[config.mk]
export PLATFORM = ihp-sg13g2
export DESIGN_NAME = codec_map_dec_output_reader_flat
export DESIGN_NICKNAME = d
export VERILOG_FILES = /design/src/rtl/codec_map_dec_output_pkg.sv /design/src/rtl/codec_map_dec_output_reader_if.sv /design/src/rtl/codec_map_dec_output_reader.sv /design/src/flat_wrapper.sv
export SDC_FILE = /design/constraint.sdc
export NUM_CORES = 1
export LEC_CHECK = 0
export BUFFER_PORTS_ARGS = -buffer_cell sg13g2_buf_2
export CAP_MARGIN = 20
export CORE_MARGIN = 25
export CORE_UTILIZATION = 50
export DETAILED_ROUTE_END_ITERATION = 10
export PLACE_DENSITY = 0.77
export SYNTH_ARGS = -nofsm -noshare
export SYNTH_HDL_FRONTEND = slang
export SYNTH_SLANG_ARGS = --single-unit
export TNS_END_PERCENT = 20
[constraint.sdc]
create_clock -name iclk -period 2.49 [get_ports iclk]
set_clock_uncertainty 0.15 [all_clocks]
set_input_delay 0.1245 -clock iclk [delete_from_list [all_inputs] [get_ports iclk]]
set_output_delay 0.1245 -clock iclk [all_outputs]
set_load 0.02 [all_outputs]
[src/rtl/codec_map_dec_output_pkg.sv]
// Shared framing types for the MAP decoder output RAM readers/writers.
// Read-sequencer state and per-word stream tag.
package codec_map_dec_output_pkg;

  typedef enum logic [1:0] {
    cIDLE,
    cREAD,
    cDRAIN
  } t_rd_state;

  typedef struct packed {
    logic val;
    logic sop;
    logic eop;
  } t_strm_tag;

endpackage

[src/rtl/codec_map_dec_output_reader_if.sv]
// Valid/ready word stream with sop/eop framing.
// master drives the word, slave returns ready.
interface codec_map_dec_output_reader_if #(
  parameter int pDAT_W = 1
) ();

  logic              val;
  logic              sop;
  logic              eop;
  logic [pDAT_W-1:0] dat;
  logic              ready;

  modport master (
    output val,
    output sop,
    output eop,
    output dat,
    input  ready
  );

  modport slave (
    input  val,
    input  sop,
    input  eop,
    input  dat,
    output ready
  );

endinterface

[src/rtl/codec_map_dec_output_reader.sv]
// Reads one decoded frame from the output RAM and streams it
// with sop/eop; backpressure stalls the RAM via its clkena.
module codec_map_dec_output_reader
  import codec_map_dec_output_pkg::*;
#(
  parameter int pADDR_W = 8,
  parameter int pDAT_W  = 1,
  parameter int pLEN_W  = 8
) (
  input  logic               iclk,
  input  logic               ireset,
  input  logic               iclkena,
  input  logic               istart,
  input  logic [pADDR_W-1:0] ibase,
  input  logic [pLEN_W-1:0]  ilen,
  output logic               obusy,
  output logic               odone,
  output logic               orclkena,
  output logic               oread,
  output logic [pADDR_W-1:0] oraddr,
  input  logic [pDAT_W-1:0]  irdata,
  codec_map_dec_output_reader_if.master ostrm
);

  t_rd_state          state;
  t_rd_state          state_nxt;
  logic [pLEN_W:0]    cnt;
  logic [pLEN_W:0]    cnt_nxt;
  logic [pADDR_W-1:0] base;
  logic [pADDR_W-1:0] base_nxt;
  logic [pLEN_W-1:0]  len;
  logic [pLEN_W-1:0]  len_nxt;
  t_strm_tag          tag;
  t_strm_tag          tag_nxt;
  logic               done_nxt;

  logic               pen;
  logic               adv;
  logic               issue;
  logic               last;
  logic [pLEN_W:0]    len_ext;

  // Pipeline advance and RAM-side address issue
  assign pen      = ~tag.val | ostrm.ready;
  assign adv      = iclkena & pen;
  assign issue    = (state == cREAD) & adv;
  assign len_ext  = {1'b0, len};
  assign last     = (cnt == len_ext);

  assign orclkena = adv;
  assign oread    = issue;
  assign oraddr   = (state == cREAD) ? base + pADDR_W'(cnt) : '0;
  assign obusy    = (state != cIDLE);

  assign ostrm.val = tag.val;
  assign ostrm.sop = tag.sop;
  assign ostrm.eop = tag.eop;
  assign ostrm.dat = irdata;

  // Next state: FSM, word counter and tag stage
  always_comb begin
    state_nxt = state;
    cnt_nxt   = cnt;
    base_nxt  = base;
    len_nxt   = len;
    tag_nxt   = tag;
    done_nxt  = odone;
    if (iclkena) begin
      done_nxt = 1'b0;
      if (pen) begin
        tag_nxt.val = issue;
        tag_nxt.sop = issue & (cnt == '0);
        tag_nxt.eop = issue & last;
      end
      unique case (state)
        cIDLE: begin
          if (istart) begin
            base_nxt  = ibase;
            len_nxt   = ilen;
            cnt_nxt   = '0;
            state_nxt = cREAD;
          end
        end
        cREAD: begin
          if (pen) begin
            cnt_nxt = cnt + (pLEN_W+1)'(1);
            if (last) state_nxt = cDRAIN;
          end
        end
        cDRAIN: begin
          if (odone)
            state_nxt = cIDLE;
          else if (tag.val & ostrm.ready & tag.eop)
            done_nxt = 1'b1;
        end
        default: state_nxt = cIDLE;
      endcase
    end
  end

  // State register
  always_ff @(posedge iclk or negedge ireset) begin
    if (!ireset) begin
      state <= cIDLE;
      cnt   <= '0;
      base  <= '0;
      len   <= '0;
      tag   <= '0;
      odone <= 1'b0;
    end else begin
      state <= state_nxt;
      cnt   <= cnt_nxt;
      base  <= base_nxt;
      len   <= len_nxt;
      tag   <= tag_nxt;
      odone <= done_nxt;
    end
  end

endmodule
[src/flat_wrapper.sv]
// flat-port wrapper written by rule: the top's interface ports become plain ports
module codec_map_dec_output_reader_flat import codec_map_dec_output_pkg::*;
#(
  parameter int pADDR_W = 8,
  parameter int pDAT_W  = 1,
  parameter int pLEN_W  = 8
)
  (iclk, ireset, iclkena, istart, ibase, ilen, obusy, odone, orclkena, oread, oraddr, irdata, ostrm_val, ostrm_sop, ostrm_eop, ostrm_dat, ostrm_ready);
  codec_map_dec_output_reader_if #(.pDAT_W(pDAT_W)) ostrm_i ();
  input  logic iclk;
  input  logic ireset;
  input  logic iclkena;
  input  logic istart;
  input  logic [pADDR_W-1:0] ibase;
  input  logic [pLEN_W-1:0] ilen;
  output logic obusy;
  output logic odone;
  output logic orclkena;
  output logic oread;
  output logic [pADDR_W-1:0] oraddr;
  input  logic [pDAT_W-1:0] irdata;
  output wire logic [$bits(ostrm_i.val)-1:0] ostrm_val;
  output wire logic [$bits(ostrm_i.sop)-1:0] ostrm_sop;
  output wire logic [$bits(ostrm_i.eop)-1:0] ostrm_eop;
  output wire logic [$bits(ostrm_i.dat)-1:0] ostrm_dat;
  input wire logic [$bits(ostrm_i.ready)-1:0] ostrm_ready;
  assign ostrm_val = ostrm_i.val;
  assign ostrm_sop = ostrm_i.sop;
  assign ostrm_eop = ostrm_i.eop;
  assign ostrm_dat = ostrm_i.dat;
  assign ostrm_i.ready = ostrm_ready;
  codec_map_dec_output_reader #(.pADDR_W(pADDR_W), .pDAT_W(pDAT_W), .pLEN_W(pLEN_W)) u_core (.iclk(iclk), .ireset(ireset), .iclkena(iclkena), .istart(istart), .ibase(ibase), .ilen(ilen), .obusy(obusy), .odone(odone), .orclkena(orclkena), .oread(oread), .oraddr(oraddr), .irdata(irdata), .ostrm(ostrm_i));
endmodule
# ---- Yosys cells after proc, flatten, opt, wreduce, memory -nomap -nowiden
# Index checks and enable logic that the tools add are counted.
dict set report totals {
  in_bits 22
  register_bits 31
}
dict set report classes {
  reduce_logical 8
  mux 12
  n_addsub 2
  bitwise_logic 8
  n_eq_ne 7
}
# cell count
set ops {}
lappend ops {{9-bit two-way mux} 2}
lappend ops {{9-bit case mux with 2 select lines} 1}
lappend ops {{9-bit by 1-bit adder with 9-bit output, second input constant} 1}
lappend ops {{9-bit by 8-bit == test with 1-bit output} 1}
lappend ops {{9-bit logical NOT} 1}
lappend ops {{8-bit adder} 1}
lappend ops {{2-bit two-way mux} 4}
lappend ops {{8-bit two-way mux} 1}
lappend ops {{1-bit AND} 6}
lappend ops {{2-bit by 1-bit != test with 1-bit output, second input constant} 3}
lappend ops {{2-bit case mux with 3 select lines} 1}
lappend ops {{5-bit AND reduction} 1}
lappend ops {{4-bit AND reduction} 1}
lappend ops {{2-bit nonzero test} 2}
lappend ops {{1-bit two-way mux} 3}
lappend ops {{3-bit AND reduction} 1}
lappend ops {{2-bit by 1-bit == test with 1-bit output, second input constant} 1}
lappend ops {{2-bit == test, second input constant} 1}
lappend ops {{2-bit logical NOT} 1}
lappend ops {{2-bit != test, second input constant} 1}
lappend ops {{2-bit AND reduction} 1}
lappend ops {{1-bit NOT} 1}
lappend ops {{1-bit bitwise OR} 1}

# ---- Depth between registers and ports, before layout
dict set report logic_depth {
  depth_word 5
  depth_mapped 7
}

# ---- Least setup slack after synthesis
# OpenSTA, ideal clock, no wires.
dict set report synth_path {
  kind {register to output}
  from {register u_core.cnt[1]}
  to {output oraddr[6]}
  stages_incl_launch_ff 8
  arrival_ns 1.056
  path_slack_ns 1.159
  n_path_buf 1
  path_cell_list {dfrbpq_1 -> buf_4 -> a22oi_1 -> o21ai_1 -> a21oi_1 -> o21ai_1 -> a21oi_1 -> nor3_1}
}
dict set report synth_between {
  elab_chain_cells 2
}
# item line
set synth_rtl {}
lappend synth_rtl {{from (decl)} codec_map_dec_output_reader.sv:27} ;# logic [pLEN_W:0] cnt;
lappend synth_rtl {{from (signal assigned)} codec_map_dec_output_reader.sv:112} ;# cnt <= cnt_nxt;
lappend synth_rtl {{8-bit adder} codec_map_dec_output_reader.sv:52} ;# assign oraddr = (state == cREAD) ? base + pADDR_W'(cnt) : '0;
lappend synth_rtl {{8-bit two-way mux} codec_map_dec_output_reader.sv:52}
lappend synth_rtl {{to (decl)} flat_wrapper.sv:20} ;# output logic [pADDR_W-1:0] oraddr;
# Every way passes these cells.

# ---- Final worst setup path
dict set report layout_path {
  from {register u_core.cnt[0]}
  to {output oraddr[7]}
}
# The elaborated chain is that of the path after synthesis.

==> results.cfg <==
[outcome]
status = finished, final reports clean

[worst_setup_path]
crit_start = u_core.cnt[0]
slowest_delay_ns = 0.25
regToRegEndpoint = u_core.base[1]
rr_startpoint = u_core.state[0]
cp_cell_sequence = a22oi_1, o21ai_1, a21oi_1, o21ai_1, a21oi_1, nor3_1, buf_2
cp-end-kind = primary output
critPathLaunchType = flip-flop
crit_family = compound AO/OA/AOI/OAI gates
slowest_stage = dfrbpq_1
crit_required_ns = 2.22
cp.arrival_ns = 1.38
r2r_setup_slack_ns = 0.99
worstPathMaxFanout = 6
cp_num_buf_inv = 1
r2r_cells = 5
critical_path_class = flip-flop to primary output

[layout]
nets = 269
syn_to_final_growth_pct = 22.48
n_fill_cell = 289
n_antenna_cell = 0
drive_above_1_share_pct = 19.11

[global_route]
globalRoute.busiestLayer = Metal2
grt_overflow_total = 0
grtUsagemetal3_pct = 6.911
grt_pass1_vias = 1355
grt_usage_pct = 4.789
grt_pass1_wl_mm = 8.582
antenna_found_initial = 0
grt_start_max_net_pins = 9
metal2_usage_pct = 12.98
grt_util_metal4_pct = 0

[power]
power.density_mw_per_mm2 = 519.3
swShare_pct = 29.99
clkPwrFrac_pct = 12.0
seq_power_share_pct = 50.9
combPwrFrac_pct = 37.1
p_sw_mw = 0.6035
leakagePower_nw = 155.6
p_int_mw = 1.409
vdd_drop_max_mv = 3.938

[hold_path]
holdPathStages = 4
min_from = ostrm_ready
hold_path_class = primary input to flip-flop
holdPathEnd = u_core.ostrm.val

[synth]
syn_area_mm2 = 0.003164
synth_top_area_cell = dfrbpq_1
syn-num-nets = 205
ys_seq_area_share_pct = 47.99
postSynthCellCount = 183
ys_types = 28
synth.top_cell.area_share_pct = 47.99
synth.avg_cell_area_um2 = 17.29
ys_ff_latch = 31
synthTopCellsByCount = 31 x dfrbpq_1, 23 x nor2_1, 17 x mux2_1
ys_warn_count = 1
synth.area.top_cells = dfrbpq_1 48%, mux2_1 9.7%, xnor2_1 6.4%, xor2_1 5.5%, nor2_1 5.3%
synthFlopType = dfrbpq_1
yosys.cell_count.top_type = dfrbpq_1

[placement]
gp_congestion = 0.4640
place_ws_ns = 0.9980
place_hpwl_mm = 4.381
port_buffers = 35

[route]
drt-vias-per-instance = 5.663
drtIter0Drc = 82
first_pass_iters = 4
drc = 0
wl_per_cell_um = 22.93
vias = 1393
totalWireLength_mm = 5.640
ant_nets = 0

[timing]
clock.fmax_mhz = 606.2
finalSetupViolCount = 0
period_minus_slack_ns = 1.650
fin_crit_sh_pct = 66.25
rsz0062_at_grt = false
maxSlewHeadroom_pct = 84.74
finalSetupTns_ns = 0
drv_slew = 0
drv_fanout = 0
setup_ws_ns = 0.8403
finalHoldViolCount = 0
tightest_slew_ns = 0.3827

[die]
coreArea_mm2 = 0.005951
nWellTaps = 0
die_area_mm2 = 0.01678
io_pins = 38
rows = 20
start_util_pct = 53.17
die_w_um = 129.6
fp.dieH_um = 129.6

[clock_tree]
cts_tree = built
cts_inserted_buffers = 9
cts_resized = 0
clock_sinks = 31
insertion_delay_ns = 0.21
cts-htree-levels = 3
cts-root-buf = buf_4
clockBufferDepth = 2
cts.clk_slew.worst_paths_ns = 0.04

[job]
maxCapViolCount = 0
-- worst min-delay path, cell delays in order --
cell and delay [ns]:
buf_2 0.06, nand2_1 0.04, a21oi_1 0.06, inv_1 0.02
-- sequential cells by signal (all words and copies together), names as in the netlist --
name / count
u_core.ostrm.eop: 1
u_core.ostrm.val: 1
u_core.cnt: 9
u_core.state: 2
u_core.odone: 1
u_core.len: 8
u_core.ostrm.sop: 1
u_core.base: 8
-- final cells by class --
| class | instances | area [um2] | area share [%] |
|---|---|---|---|
| multi-input combinational | 134 | 1510 | 38.95 |
| inverter | 7 | 38.10 | 0.9831 |
| clock inverter | 1 | 5.443 | 0.1404 |
| timing repair buffer | 64 | 673.1 | 17.37 |
| clock buffer | 9 | 130.6 | 3.371 |
| sequential | 31 | 1519 | 39.19 |
-- how the worst max path moves through the flow --
stage / endpoint / depth (start not counted)
3_3_place_gp: u_core.base[2] / 5
3_5_place_dp: u_core.base[1] / 5
2_1_floorplan: oraddr[6] / 7
5_1_grt: oraddr[6] / 7
4_1_cts: oraddr[6] / 7
6_report: oraddr[7] / 7
-- layer usage --
| metal | wire length, um | part of all wire, % | up-vias |
|---|---|---|---|
| Metal1 | - | - | 768 |
| Metal2 | 3280 | 58 | 610 |
| Metal3 | 2299 | 41 | 15 |
| Metal4 | 60 | 1.1 | 0 |
| Metal5 | 0 | 0 | - |
-- logic make-up after synthesis --
logic type | share of synthesized area, %
muxes | 9.748
xor gates and xnor gates | 11.93
and+or+nand+nor | 18.69
AOI/OAI and AO/OA | 7.337
buffers and inverters | 4.301
DFF | 47.99
-- power groups by stage --
stage | combinational (mW) | sequential [mW] | clock (mW)
after floorplan | 0.555 | 0.990 | 0
after global placement | 0.728 | 1.03 | 0
after detailed placement | 0.738 | 1.03 | 0
after CTS | 0.758 | 1.03 | 0.247
after global routing | 0.821 | 1.04 | 0.263
final | 0.746 | 1.02 | 0.242
-- cells in the final DEF (no fill, tap or decap) --
cell / netlist / layout
dlygate4sd3_1: 0 / 16
and4_1: 1 / 1
nor2b_1: 3 / 3
buf_1: 7 / 13
nand2b_2: 1 / 1
and3_1: 2 / 2
and3_2: 1 / 1
inv_1: 7 / 8
nand2_1: 11 / 11
or4_1: 1 / 1
mux2_1: 17 / 17
dfrbpq_1: 31 / 31
nor3_1: 4 / 4
or2_1: 4 / 4
xor2_1: 12 / 12
o21ai_1: 9 / 9
and2_1: 2 / 2
nor2_1: 23 / 23
nor3_2: 1 / 1
a21o_1: 3 / 3
nand2b_1: 1 / 1
a22oi_1: 2 / 2
a21oi_1: 10 / 10
nand3_1: 6 / 6
buf_2: 2 / 35
xnor2_1: 14 / 14
nand4_1: 3 / 3
nor4_1: 3 / 3
buf_4: 2 / 9
-- what timing repair did --
item,in CTS,in global routing
setup buffers,0,0
hold endpoints to repair,16,0
hold buffers,16,0
-- through the flow --
stage          instance area, um2  util, %  hold WS, ns  cells  total power, mW
6_report                     3876    65.12      0.01276    246            2.013
5_1_grt                      3876    65.12      0.01145    246            2.126
4_1_cts                      3876    65.12     0.002412    246            2.032
3_5_place_dp                 3478    58.45      0.09908    220            1.773
3_3_place_gp                 3478    58.45      0.09908    220            1.758
2_1_floorplan                3164        -      0.07007    183            1.544
Note: power is estimated with default switching activity, not from simulation.
